**config.mk**
```make
export PLATFORM = asap7
export DESIGN_NAME = uart_rx_param
export DESIGN_NICKNAME = d
export VERILOG_FILES = /design/src/rtl/uart_pkg.sv /design/src/rtl/sync_fifo.sv /design/src/rtl/uart_rx_param.sv
export SDC_FILE = /design/constraint.sdc
export NUM_CORES = 1
export LEC_CHECK = 0
export BUFFER_PORTS_ARGS = -buffer_cell BUFx2_ASAP7_75t_R
export CORE_MARGIN = 0.5
export CORE_UTILIZATION = 50
export CORNER = BC
export CTS_CLUSTER_SIZE = 25
export DETAILED_ROUTE_END_ITERATION = 8
export GPL_TIMING_DRIVEN = 0
export PLACE_DENSITY = 0.68
export SETUP_SLACK_MARGIN = 30.0
export SYNTH_ARGS = -nofsm -noshare
export SYNTH_HDL_FRONTEND = slang
export SYNTH_HIERARCHICAL = 1
export SYNTH_MINIMUM_KEEP_SIZE = 0
export SYNTH_SLANG_ARGS = --single-unit
```
**constraint.sdc**
```tcl
# times in ps, capacitances in fF
create_clock -name clk -period 700 [get_ports clk]
set_input_delay 70 -clock clk [delete_from_list [all_inputs] [get_ports clk]]
set_output_delay 70 -clock clk [all_outputs]
set_load 10 [all_outputs]
```
**src/rtl/uart_pkg.sv**
```systemverilog
// rtl/uart_pkg.sv - shared constants, receiver state encoding and clog2 helper
package uart_pkg;

  localparam int PARITY_NONE = 0;
  localparam int PARITY_ODD  = 1;
  localparam int PARITY_EVEN = 2;

  typedef enum logic [2:0] {
    ST_WAIT_IDLE,
    ST_IDLE,
    ST_START,
    ST_DATA,
    ST_PARITY,
    ST_STOP
  } rx_state_e;

  function automatic int clog2(input int value);
    int r;
    r = 0;
    while ((1 << r) < value) r = r + 1;
    return r;
  endfunction

endpackage

```
**src/rtl/sync_fifo.sv**
```systemverilog
// rtl/sync_fifo.sv - generic show-ahead FIFO; head word is visible while not empty
module sync_fifo
  import uart_pkg::*;
#(
  parameter int WIDTH = 8,
  parameter int DEPTH = 16
) (
  input  logic                   clk,
  input  logic                   rst_n,
  input  logic                   wr_en,
  input  logic [WIDTH-1:0]       wr_data,
  input  logic                   rd_en,
  output logic [WIDTH-1:0]       rd_data,
  output logic                   empty,
  output logic                   full,
  output logic [clog2(DEPTH):0]  count
);

  localparam int AW = clog2(DEPTH);
  localparam logic [AW:0] FULL_CNT = (AW + 1)'(DEPTH);

  logic [WIDTH-1:0] mem [DEPTH];
  logic [AW-1:0]    wr_ptr_q, wr_ptr_d;
  logic [AW-1:0]    rd_ptr_q, rd_ptr_d;
  logic [AW:0]      count_q, count_d;
  logic             rd_ok, wr_ok;

  assign empty = (count_q == '0);
  assign full  = (count_q == FULL_CNT);
  assign count = count_q;
  // A full FIFO still accepts a write when the head leaves in the same cycle.
  assign rd_ok = rd_en && !empty;
  assign wr_ok = wr_en && (!full || rd_ok);
  assign rd_data = empty ? '0 : mem[rd_ptr_q];

  always_comb begin
    wr_ptr_d = wr_ptr_q;
    rd_ptr_d = rd_ptr_q;
    count_d  = count_q;
    if (wr_ok) wr_ptr_d = wr_ptr_q + 1'b1;
    if (rd_ok) rd_ptr_d = rd_ptr_q + 1'b1;
    case ({wr_ok, rd_ok})
      2'b10:   count_d = count_q + 1'b1;
      2'b01:   count_d = count_q - 1'b1;
      default: count_d = count_q;
    endcase
  end

  always_ff @(posedge clk or negedge rst_n) begin
    if (!rst_n) begin
      wr_ptr_q <= '0;
      rd_ptr_q <= '0;
      count_q  <= '0;
    end else begin
      wr_ptr_q <= wr_ptr_d;
      rd_ptr_q <= rd_ptr_d;
      count_q  <= count_d;
    end
  end

  always_ff @(posedge clk) begin
    if (wr_ok) mem[wr_ptr_q] <= wr_data;
  end

endmodule

```
**src/rtl/uart_rx_param.sv**
```systemverilog
// rtl/uart_rx_param.sv - parametrised UART receiver with majority voting and receive FIFO
module uart_rx_param
  import uart_pkg::*;
#(
  parameter int CLK_FREQ    = 106_666_666,
  parameter int BAUD_RATE   = 1_000_000,
  parameter int DATA_BITS   = 8,
  parameter int PARITY      = 0,
  parameter int STOP_BITS   = 1,
  parameter int FIFO_DEPTH  = 16,
  parameter int SYNC_STAGES = 2
) (
  input  logic                        clk,
  input  logic                        rst_n,
  input  logic                        rx,
  input  logic                        rd_en,
  input  logic                        err_clear,
  output logic [DATA_BITS-1:0]        rd_data,
  output logic                        rd_frame_err,
  output logic                        rd_parity_err,
  output logic                        rd_valid,
  output logic [clog2(FIFO_DEPTH):0]  fifo_count,
  output logic                        overrun,
  output logic                        break_det
);

  localparam int CLKS_PER_BIT  = CLK_FREQ / BAUD_RATE;
  localparam int CLKS_HALF_BIT = CLKS_PER_BIT / 2;
  localparam int CNT_W         = clog2(CLKS_PER_BIT);
  localparam int BIT_W         = clog2(DATA_BITS);
  localparam int FIFO_W        = DATA_BITS + 2;
  localparam logic [CNT_W-1:0] CNT_LAST  = CNT_W'(CLKS_PER_BIT - 1);
  localparam logic [CNT_W-1:0] CNT_HALF  = CNT_W'(CLKS_HALF_BIT - 1);
  localparam logic [CNT_W-1:0] CNT_SYNC  = CNT_W'(SYNC_STAGES);
  localparam logic [BIT_W-1:0] BIT_LAST  = BIT_W'(DATA_BITS - 1);
  localparam logic             STOP_LAST = 1'(STOP_BITS - 1);

  rx_state_e              state_q, state_d;
  logic [SYNC_STAGES-1:0] sync_q, sync_d;
  logic [1:0]             hist_q, hist_d;
  logic [CNT_W-1:0]       cnt_q, cnt_d;
  logic [BIT_W-1:0]       bit_idx_q, bit_idx_d;
  logic [DATA_BITS-1:0]   shift_q, shift_d;
  logic                   par_bit_q, par_bit_d;
  logic                   ferr_q, ferr_d;
  logic                   stop_idx_q, stop_idx_d;
  logic                   overrun_q, overrun_d;
  logic                   break_q, break_d;

  logic                   rxs, bit_maj, bit_end, data_xor, perr;
  logic                   push, rd_pop, fifo_empty, fifo_full;
  logic [FIFO_W-1:0]      push_word, head_word;

  assign rxs      = sync_q[SYNC_STAGES-1];
  assign sync_d   = {sync_q[SYNC_STAGES-2:0], rx};
  // hist_q holds the samples from the two cycles before the deciding one.
  assign hist_d   = {hist_q[0], rxs};
  assign bit_maj  = (hist_q[1] & hist_q[0]) | (hist_q[1] & rxs) | (hist_q[0] & rxs);
  assign bit_end  = (cnt_q == CNT_LAST);
  assign data_xor = (^shift_q) ^ par_bit_q;
  assign perr     = (PARITY == PARITY_ODD)  ? ~data_xor :
                    (PARITY == PARITY_EVEN) ?  data_xor : 1'b0;

  always_comb begin
    state_d    = state_q;
    cnt_d      = cnt_q;
    bit_idx_d  = bit_idx_q;
    shift_d    = shift_q;
    par_bit_d  = par_bit_q;
    ferr_d     = ferr_q;
    stop_idx_d = stop_idx_q;
    break_d    = 1'b0;
    push       = 1'b0;
    push_word  = {shift_q, ferr_q | ~bit_maj, perr};
    unique case (state_q)
      ST_WAIT_IDLE: begin
        // The preset synchroniser must flush before rxs reflects the real line.
        if (cnt_q < CNT_SYNC) cnt_d = cnt_q + 1'b1;
        else if (rxs)         state_d = ST_IDLE;
      end
      ST_IDLE: begin
        if (!rxs) begin
          state_d = ST_START;
          cnt_d   = '0;
        end
      end
      ST_START: begin
        cnt_d = cnt_q + 1'b1;
        if (cnt_q == CNT_HALF) begin
          cnt_d     = '0;
          bit_idx_d = '0;
          state_d   = rxs ? ST_IDLE : ST_DATA;
        end
      end
      ST_DATA: begin
        cnt_d = cnt_q + 1'b1;
        if (bit_end) begin
          cnt_d     = '0;
          shift_d   = {bit_maj, shift_q[DATA_BITS-1:1]};
          bit_idx_d = bit_idx_q + 1'b1;
          if (bit_idx_q == BIT_LAST) begin
            state_d    = (PARITY != PARITY_NONE) ? ST_PARITY : ST_STOP;
            stop_idx_d = 1'b0;
            ferr_d     = 1'b0;
          end
        end
      end
      ST_PARITY: begin
        cnt_d = cnt_q + 1'b1;
        if (bit_end) begin
          cnt_d     = '0;
          par_bit_d = bit_maj;
          state_d   = ST_STOP;
        end
      end
      ST_STOP: begin
        cnt_d = cnt_q + 1'b1;
        if (bit_end) begin
          cnt_d = '0;
          if (!stop_idx_q && (shift_q == '0) && !par_bit_q && !bit_maj) begin
            break_d = 1'b1;
            state_d = ST_WAIT_IDLE;
          end else if (stop_idx_q == STOP_LAST) begin
            push    = 1'b1;
            state_d = ST_IDLE;
          end else begin
            stop_idx_d = stop_idx_q + 1'b1;
            ferr_d     = ferr_q | ~bit_maj;
          end
        end
      end
      default: state_d = ST_WAIT_IDLE;
    endcase
  end

  assign rd_pop = rd_en && rd_valid;

  always_comb begin
    overrun_d = overrun_q;
    if (push && fifo_full && !rd_pop) overrun_d = 1'b1;
    else if (err_clear)               overrun_d = 1'b0;
  end

  always_ff @(posedge clk or negedge rst_n) begin
    if (!rst_n) begin
      state_q    <= ST_WAIT_IDLE;
      sync_q     <= '1;
      hist_q     <= 2'b11;
      cnt_q      <= '0;
      bit_idx_q  <= '0;
      shift_q    <= '0;
      par_bit_q  <= 1'b0;
      ferr_q     <= 1'b0;
      stop_idx_q <= 1'b0;
      overrun_q  <= 1'b0;
      break_q    <= 1'b0;
    end else begin
      state_q    <= state_d;
      sync_q     <= sync_d;
      hist_q     <= hist_d;
      cnt_q      <= cnt_d;
      bit_idx_q  <= bit_idx_d;
      shift_q    <= shift_d;
      par_bit_q  <= par_bit_d;
      ferr_q     <= ferr_d;
      stop_idx_q <= stop_idx_d;
      overrun_q  <= overrun_d;
      break_q    <= break_d;
    end
  end

  sync_fifo #(
    .WIDTH (FIFO_W),
    .DEPTH (FIFO_DEPTH)
  ) u_fifo (
    .clk     (clk),
    .rst_n   (rst_n),
    .wr_en   (push),
    .wr_data (push_word),
    .rd_en   (rd_en),
    .rd_data (head_word),
    .empty   (fifo_empty),
    .full    (fifo_full),
    .count   (fifo_count)
  );

  assign rd_valid      = !fifo_empty;
  assign rd_data       = head_word[FIFO_W-1:2];
  assign rd_frame_err  = head_word[1];
  assign rd_parity_err = head_word[0];
  assign overrun       = overrun_q;
  assign break_det     = break_q;

endmodule

```
==> reports/metrics.csv, run 1 <==
stage,metric,value,unit
global_route,grt_pass1_vias,8631,
timing,setup_tns,0,ps
yosys,synthAdderAreaFrac,0.00379,
place,place_ws,322,ps
yosys,synth_comb_area_leader,compound AO/OA/AOI/OAI gates,
clocking,cts.sink_count,202,
global_route,grt_max_degree,43,
yosys,synthSimpleGateAreaFrac,0.233,
yosys,ys_seq_area_frac,0.440,
yosys,synthXorXnorAreaFrac,0.0114,
timing,final.setup.worst_slack,314,ps
routing,vias,9638,
die,ioPinCount,23,
place,gp_congestion,0.573,
clocking,cts_tree,done,
routing,drt-total-wl,3030,um
routing,ant_nets,0,
timing,setup_viol,0,
setup_path,crit_arrival,444,ps
setup_path,startpoint_type,flop,
flow_run,cap_violations,0,
layout,final_cell_mix,"AO21x1 (190), NOR2x1 (160), DFFHQNx1 (160)",
yosys,avgSynthCellArea,0.136,um2
routing,drc,0,
yosys,async_flop_share,0.208,
global_route,top_usage_layer,M2,
setup_path,worstSetupPathType,reg -> reg,
power,ir_drop,3.53,mV
timing,max_slew_margin,0.537,
yosys,ys_ff_latch,202,
die,row_count,62,
layout,final_common_cell,AO21x1,
setup_path,r2r_cells,14,
clocking,ctsHoldBuffers,1,
timing,fin_crit,386,ps
timing,grt_setup_unrepaired,false,
yosys,ys_types,44,
clocking,numCtsBuffers,25,
clocking,cts_setup_buffers,0,
timing,fmax,2.59,GHz
routing,first_pass_iters,5,
clocking,clock_latency,72,ps
layout,antenna_cells,0,
global_route,gr-usage-all-layers,0.115,
die,initial_core_util,0.506,
routing,drt_iter0_markers,229,
layout,fin_nets,1148,
power,power-per-cell-area,8550,nW/um2
place,io_buffers,22,
yosys,netlist_area,142,um2
timing,tightest_slew,148,ps
global_route,grt_util_m4,0.0164,
global_route,overflow,0,
clocking,cts_resized,0,
hold_path,holdPathStages,2,
clocking,clkSlewWorstSetupHoldPaths,12,ps
timing,finalHoldViolations,0,
layout,drive_above_1_share,0.314,
layout,layout-area-overhead-vs-synth,9.33,%
die,core_area,281,um2
status,status,"complete, no violations",
hold_path,worstHoldPathType,in -> reg,
power,power,1.33,mW
timing,slew_violations,0,
power,p_leak,102,nW
yosys,syn-instance-count,1045,
place,dp_hpwl,2090,um
timing,whs,8.41,ps
clocking,ctsLongestPathBuffers,3,
die,die_height,17.9,um
timing,finalCritPeriodShare,0.551,
global_route,grt_use_m3,0.232,
routing,avgRoutedWirePerCell,2.36,um
yosys,yosysWarnings,33,
die,dieArea,319,um2
routing,routed_via_density,7.52,
global_route,grt_pass1_wl,4630,um
clocking,root_buffer,BUFx4,
timing,skew,6.45,ps
setup_path,cp_data_required_time,758,ps
clocking,htree_levels,1,
yosys,yosys_most_used_dff,DFFHQNx1,
yosys,synth_compound_area_frac,0.245,
setup_path,endpoint_kind,flop,
die,dieWidth,17.9,um
setup_path,crit_fanout,10,
global_route,grtUsagem2,0.294,
-- state kept, by name (all words and copies together) (netlist names), 2 cells and up --
signal,cells
hist_q,2
shift_q,8
u_fifo/mem,160
u_fifo/wr_ptr_q,4
u_fifo/count,5
bit_idx_q,3
state_q,3
sync_q,2
cnt_q,7
u_fifo/rd_ptr_q,4
-- cell type report --
| class | count | area [um2] |
|---|---|---|
| Tap cell | 124 | 3.62 |
| Timing Repair Buffer | 23 | 1.68 |
| Buffer | 79 | 7.46 |
| Fill cell | 1542 | 126 |
| Clock inverter | 4 | 0.233 |
| Clock buffer | 40 | 5.74 |
| Sequential cell | 202 | 62.6 |
| Inverter | 44 | 2.00 |
| Multi-Input combinational cell | 717 | 70.2 |
| Tie cell | 49 | 2.14 |
-- power by group --
part	total (mW)	switching [mW]	internal, mW
clock	0.360	0.158	0.202
combinational	0.516	0.316	0.199
sequential	0.455	0.0212	0.434
total	1.33	0.496	0.835
-- stage by stage --
| step | area, um2 | cells | util |
|---|---|---|---|
| after floorplan | 144 | 1091 | - |
| after global placement | 150 | 1237 | 0.532 |
| after detailed placement | 150 | 1237 | 0.532 |
| after CTS | 156 | 1282 | 0.554 |
| after global routing | 156 | 1282 | 0.554 |
| final | 156 | 1282 | 0.554 |
-- routing by layer --
metal | up-vias | wire, um
M6 | 0 | 0
M5 | 0 | 54
M3 | 517 | 1450
M1 | 3704 | -
M7 | - | 0
M4 | 48 | 279
M2 | 5369 | 1240
-- logic make-up after synthesis --
| logic type | Yosys count |
|---|---|
| other | 3 |
| flip-flops | 202 |
| adder cells (fa/ha/maj) | 3 |
| AND/OR/NAND/NOR | 366 |
| buffers and inverters | 123 |
| AO/OA/AOI/OAI | 338 |
| XOR/XNOR | 10 |
-- worst paths after layout --
path / startpoint / slack (ps) / endpoint
min reg2reg: sync_q[0] / 32 / sync_q[1]
max reg2reg: cnt_q[1] / 314 / u_fifo/count[3]
min: rx / 8 / sync_q[0]
max: cnt_q[1] / 314 / u_fifo/count[3]
min in group asynchronous: rst_n / 24 / cnt_q[3]
max in group asynchronous: rst_n / 613 / sync_q[0]
-- synthesized netlist by cell type, drive strengths merged, types with 15 or more instances --
cell type | count | area [um2]
NOR2 | 161 | 14.1
AND2 | 60 | 5.25
NAND2 | 28 | 2.57
INV | 44 | 2.00
AND4 | 21 | 2.14
AOI211 | 20 | 3.50
AND3 | 19 | 1.66
BUF | 79 | 7.46
OA211 | 43 | 5.02
DFFASRHQN | 42 | 15.9
OR2 | 43 | 3.76
OA21 | 23 | 2.35
AO21 | 220 | 19.7
DFFHQN | 160 | 46.7
OR3 | 15 | 1.31
-- worst max-delay path: stages (launching register included) --
cell and delay (ps):
DFFASRHQNx1 55, INVx1 15, OR4x2 42, OR3x1 26, NOR2x1 15, BUFx2 28, OR3x1 22, INVx1 17
FAx1 23, INVx1 15, FAx1 26, INVx1 14, OR4x2 32, AND4x1 15, XNOR2x2 20
No activity file was read; power rests on OpenSTA's default activity.
==> run 2, diff against run 1 <==
Clock period 700 ps to 370 ps, I/O delays scaled along.
==> reports/metrics.csv, run 2 (synthesized netlist as in run 1, its figures left out) <==
stage,metric,value,unit,change
setup_path,r2r_cells,14,,unchanged
timing,slew_violations,0,,unchanged
layout,top_register,u_fifo/mem,,unchanged
layout,final_cell_mix,"AO21x1 (190), NOR2x1 (160), DFFHQNx1 (160)",,unchanged
routing,ant_nets,0,,unchanged
timing,finalCritPeriodShare,0.919,,was 0.551
place,placedCellCount,1237,,unchanged
status,status,"complete, no violations",,unchanged
layout,top_regs,"u_fifo/mem x160, shift_q x8, cnt_q x7",,unchanged
timing,skew,5.32,ps,was 6.45 ps
power,power-per-cell-area,16200,nW/um2,was 8550 nW/um2
global_route,gr-usage-all-layers,0.119,,was 0.115
routing,routed_via_density,7.58,,was 7.52
routing,drt_iter0_markers,241,,was 229
die,initial_core_util,0.506,,unchanged
routing,drc,0,,unchanged
layout,drive_above_1_share,0.329,,was 0.314
place,gp_congestion,0.571,,was 0.573
routing,drt-m2-wl,1340,um,was 1240 um
die,dieArea,319,um2,unchanged
setup_path,crit_arrival,395,ps,was 444 ps
clocking,root_buffer,BUFx4,,unchanged
setup_path,worstSetupPathType,reg -> reg,,unchanged
global_route,overflow,0,,unchanged
timing,setup_viol,0,,unchanged
layout,antenna_cells,0,,unchanged
clocking,cts_tree,done,,unchanged
routing,wl_m4,347,um,was 279 um
setup_path,cp_data_required_time,426,ps,was 758 ps
power,ir_drop,6.72,mV,was 3.53 mV
routing,vias,9897,,was 9638
layout,layout-area-overhead-vs-synth,10.9,%,was 9.33%
setup_path,crit_fanout,3,,was 10
timing,fmax,2.94,GHz,was 2.59 GHz
die,die_height,17.9,um,unchanged
layout,final_common_cell,AO21x1,,unchanged
place,place_ws,-1.02,ps,was 322 ps
clocking,clock_latency,71,ps,was 72 ps
timing,final.setup.worst_slack,30.1,ps,was 314 ps
routing,drt-total-wl,3150,um,was 3030 um
hold_path,worstHoldPathType,in -> async,,was in -> reg
clocking,clkSlewWorstSetupHoldPaths,12,ps,about the same
die,dieWidth,17.9,um,unchanged
power,power,2.56,mW,was 1.33 mW
timing,max_slew_margin,0.537,,about the same
layout,finalInstanceArea,158,um2,was 156 um2
layout,largest_reg_flops,160,,unchanged
timing,grt_setup_unrepaired,true,,was false
place,place_area,150,um2,about the same
setup_path,startpoint_type,flop,,unchanged
routing,avgRoutedWirePerCell,2.42,um,was 2.36 um
layout,fin_nets,1171,,was 1148
clocking,numCtsBuffers,25,,unchanged
clocking,cts.sink_count,202,,unchanged
clocking,ctsLongestPathBuffers,3,,unchanged
timing,tightest_slew,148,ps,about the same
global_route,grt_pass1_wl,4780,um,was 4630 um
global_route,grt_pass1_vias,8536,,was 8631
clocking,htree_levels,1,,unchanged
routing,wl_m3,1420,um,was 1450 um
routing,first_pass_iters,3,,was 5
power,p_leak,104,nW,was 102 nW
place,dp_hpwl,2120,um,was 2090 um
place,io_buffers,22,,unchanged
timing,whs,6.32,ps,was 8.41 ps
die,ioPinCount,23,,unchanged
setup_path,endpoint_kind,flop,,unchanged
timing,finalHoldViolations,0,,unchanged
flow_run,cap_violations,0,,unchanged
layout,fin_cells,1305,,was 1282
global_route,grt_max_degree,43,,unchanged
timing,fin_crit,340,ps,was 386 ps
die,row_count,62,,unchanged
die,core_area,281,um2,unchanged
run 2: changes by cell type in the layout (fill, tap and decap cells not counted):
cell | before | now
INVx3 | 4 | 3
BUFx2 | 79 | 88
BUFx8 | 22 | 24
INVx1 | 43 | 41
BUFx4f | 7 | 3
INVx2 | 1 | 2
BUFx6f | 16 | 17
BUFx12 | 1 | 2
BUFx3 | 11 | 27
run 2: where the power goes:
part           internal (mW)  switching [mW]  total [mW]
registers              0.821          0.0314       0.852
logic                  0.391           0.615        1.01
clock network          0.406           0.298       0.704
run 2: through the flow:
| stage | setup TNS [ps] | utilization |
|---|---|---|
| 5_1_grt | 0 | 0.561 |
| 3_3_place_gp | 0 | 0.532 |
| 4_1_cts | 0 | 0.561 |
| 6_report | 0 | 0.561 |
| 2_1_floorplan | 0 | - |
| 3_5_place_dp | -1.02 | 0.532 |
run 2: area by class of cell:
cell class	count	area, um2
fill	1486	123
multi-input combinational	717	70.2
sequential	202	62.6
buffer	79	7.57
clock buffer	42	6.08
tap	124	3.62
timing repair buffer	46	3.56
tie	49	2.14
inverter	44	2.01
clock inverter	2	0.117
run 2: worst paths after layout:
check,startpoint,to,slack (ps)
max in group asynchronous,rst_n,hist_q[1],303
worst min register to register,sync_q[0],sync_q[1],31
worst max register to register,shift_q[1],u_fifo/count[3],30
worst max-delay path,shift_q[1],u_fifo/count[3],30
worst min-delay path,rst_n,cnt_q[0],6
min in group clk,rd_en,overrun,12
run 2: layer usage:
metal	GRT usage	share of wire	vias to the layer above
M7	0	0	-
M6	0	0	0
M5	0.0151	0.014	0
M4	0.0235	0.11	49
M3	0.218	0.45	602
M2	0.328	0.42	5496
M1	-	-	3750
run 2: worst max-delay path: stages, from the launching register on:
cell         delay, ps
DFFASRHQNx1         48
AND4x1              24
AND4x1              22
AND4x1              30
NOR2x1              18
BUFx6f              17
OR3x1               24
INVx2               12
FAx1                17
INVx1               15
FAx1                21
INVx1               14
OR4x1               15
AND4x1              23
XNOR2x2             22
run 2: repair_timing:
item                                    4_1_cts  5_1_grt
cloned                                        0        0
resized for setup                             1        2
pin swaps                                     3        0
hold buffers                                 10        0
endpoints found under the setup margin        2       11
endpoints found under the hold margin        29        0
setup buffers                                12        2
==> run 3, diff against run 2 <==
Clock period 370 ps to 400 ps, I/O delays scaled along.
==> reports/metrics.csv, run 3 (synthesized netlist as in run 1, its figures left out) <==
stage,metric,value,unit,change
layout,fin_util,0.558,,was 0.561
clocking,ctsLongestPathBuffers,3,,unchanged
clocking,htree_levels,1,,unchanged
power,pwr-share-comb,0.393,,was 0.392
setup_path,cpMostUsedCell,AND4x1,,unchanged
timing,fmax,2.77,GHz,was 2.94 GHz
power,p_seq_frac,0.338,,was 0.333
routing,vias,9789,,was 9897
timing,grt_setup_unrepaired,false,,was true
die,dieArea,319,um2,unchanged
global_route,grt_pass1_vias,8692,,was 8536
routing,avgRoutedWirePerCell,2.35,um,was 2.42 um
flow_run,cap_violations,0,,unchanged
setup_path,r2r_cells,14,,unchanged
setup_path,crit_end,u_fifo/count[3],,unchanged
routing,routed_via_density,7.55,,was 7.58
layout,final_common_cell,AO21x1,,unchanged
setup_path,cp-startpoint,shift_q[5],,was shift_q[1]
die,core_area,281,um2,unchanged
routing,drt-total-wl,3050,um,was 3150 um
power,power,2.34,mW,was 2.56 mW
layout,fin_nets,1162,,was 1171
power,power-per-cell-area,14900,nW/um2,was 16200 nW/um2
setup_path,r2r-start,shift_q[5],,was shift_q[1]
global_route,grt_util_m4,0.0168,,was 0.0235
power,clock_power_share,0.270,,was 0.275
power,p_leak,103,nW,was 104 nW
die,dieWidth,17.9,um,unchanged
setup_path,crit_arrival,419,ps,was 395 ps
setup_path,crit_fanout,10,,was 3
setup_path,critPathTopFamily,simple AND/OR/NAND/NOR gates,,unchanged
layout,top_register,u_fifo/mem,,unchanged
place,io_buffers,22,,unchanged
setup_path,crit_cells,14,,unchanged
setup_path,crit_chain,"AND4x1, AND4x1, AND4x1, NOR2x1, BUFx3, OR3x1, INVx2, FAx1, INVx1, FAx1, INVx1, OR4x2, AND4x1, XNOR2x2",,"was AND4x1, AND4x1, AND4x1, NOR2x1, BUFx6f, OR3x1, INVx2, FAx1, INVx1, FAx1, INVx1, OR4x1, AND4x1, XNOR2x2"
timing,max_slew_margin,0.537,,about the same
clocking,cts_tree,done,,unchanged
global_route,grt_max_degree,43,,unchanged
timing,final.setup.worst_slack,39.2,ps,was 30.1 ps
timing,skew,6.58,ps,was 5.32 ps
clocking,root_buffer,BUFx4,,unchanged
global_route,top_usage_layer,M2,,unchanged
timing,slew_violations,0,,unchanged
setup_path,critPathMaxStageDelay,49,ps,was 48 ps
setup_path,worstPathBufferInverterCount,4,,unchanged
power,ir_drop,6.18,mV,was 6.72 mV
routing,drc,0,,unchanged
timing,finalHoldViolations,0,,unchanged
place,gp_congestion,0.573,,was 0.571
clocking,cts.sink_count,202,,unchanged
clocking,clock_latency,73,ps,was 71 ps
die,die_height,17.9,um,unchanged
routing,drt_iter0_markers,214,,was 241
setup_path,cp_data_required_time,458,ps,was 426 ps
setup_path,slowest_stage,DFFASRHQNx1,,unchanged
global_route,overflow,0,,unchanged
power,p_switching,0.872,mW,was 0.944 mW
routing,first_pass_iters,4,,was 3
timing,setup_tns,0,ps,unchanged
setup_path,r2r_setup_slack,39,ps,was 30 ps
global_route,grt_use_m3,0.234,,was 0.218
die,row_count,62,,unchanged
power,p_int,1.47,mW,was 1.62 mW
global_route,grt_pass1_wl,4650,um,was 4780 um
layout,largest_reg_flops,160,,unchanged
global_route,grtUsagem2,0.294,,was 0.328
layout,final_cell_mix,"AO21x1 (190), NOR2x1 (160), DFFHQNx1 (160)",,unchanged
clocking,clkSlewWorstSetupHoldPaths,11,ps,was 12 ps
hold_path,worstHoldPathType,in -> async,,unchanged
layout,antenna_cells,0,,unchanged
die,ioPinCount,23,,unchanged
place,place_ws,22.1,ps,was -1.02 ps
clocking,numCtsBuffers,25,,unchanged
setup_path,startpoint_type,flop,,unchanged
layout,top_regs,"u_fifo/mem x160, shift_q x8, cnt_q x7",,unchanged
setup_path,r2r-end,u_fifo/count[3],,unchanged
timing,fin_crit,361,ps,was 340 ps
setup_path,worstSetupPathType,reg -> reg,,unchanged
timing,finalCritPeriodShare,0.902,,was 0.919
timing,tightest_slew,148,ps,about the same
layout,layout-area-overhead-vs-synth,10.1,%,was 10.9%
setup_path,endpoint_kind,flop,,unchanged
layout,drive_above_1_share,0.324,,was 0.329
die,initial_core_util,0.506,,unchanged
place,dp_hpwl,2090,um,was 2120 um
status,status,"complete, no violations",,unchanged
timing,setup_viol,0,,unchanged
global_route,gr-usage-all-layers,0.115,,was 0.119
power,power.share.switching,0.373,,was 0.369
routing,ant_nets,0,,unchanged
-- run 3: worst min path at each step --
stage	from	to	slack, ps	cells past startpoint
2_1_floorplan	rst_n	hist_q[0]	14	0
3_3_place_gp	sync_q[0]	sync_q[1]	32	1
3_5_place_dp	sync_q[0]	sync_q[1]	32	1
4_1_cts	rst_n	cnt_q[3]	5	2
5_1_grt	rst_n	cnt_q[3]	5	2
6_report	rst_n	cnt_q[3]	6	2
-- run 3: what timing repair did --
action                     CTS  global route
setup endpoints to repair    1             1
pin swaps                    0             1
resized for setup            1             2
setup buffers                5             1
hold endpoints to repair    30             0
hold buffers                 9             0
-- run 3: routing by layer --
metal / routed length [um] / part of all wire / vias to the layer above
M1: - / - / 3732
M2: 1260 / 0.41 / 5501
M3: 1470 / 0.48 / 510
M4: 265 / 0.087 / 46
M5: 55 / 0.018 / 0
M6: 0 / 0 / 0
M7: 0 / 0 / -
-- run 3: cell type report --
cell class	count	area [um2]
Buffer	79	7.48
Clock buffer	40	5.74
Clock inverter	4	0.233
Fill cell	1540	124
Inverter	44	2.01
Multi-Input combinational cell	717	70.2
Sequential cell	202	62.6
Tap cell	124	3.62
Tie cell	49	2.14
Timing Repair Buffer	37	2.78
-- run 3: power by group through the flow --
| stage | clock network (mW) | registers, mW | logic (mW) |
|---|---|---|---|
| 2_1_floorplan | 0 | 0.815 | 0.744 |
| 4_1_cts | 0.637 | 0.790 | 0.917 |
| 3_5_place_dp | 0 | 0.819 | 0.900 |
| 3_3_place_gp | 0 | 0.819 | 0.898 |
| 6_report | 0.631 | 0.791 | 0.919 |
| 5_1_grt | 0.661 | 0.792 | 0.950 |
-- run 3: per-stage QoR --
step | cells | cell area, um2 | hold slack [ps]
after floorplan | 1091 | 144 | 14.2
after global placement | 1237 | 150 | 31.8
after detailed placement | 1237 | 150 | 32.0
after CTS | 1295 | 157 | 5.41
after global routing | 1296 | 157 | 4.87
final | 1296 | 157 | 6.42
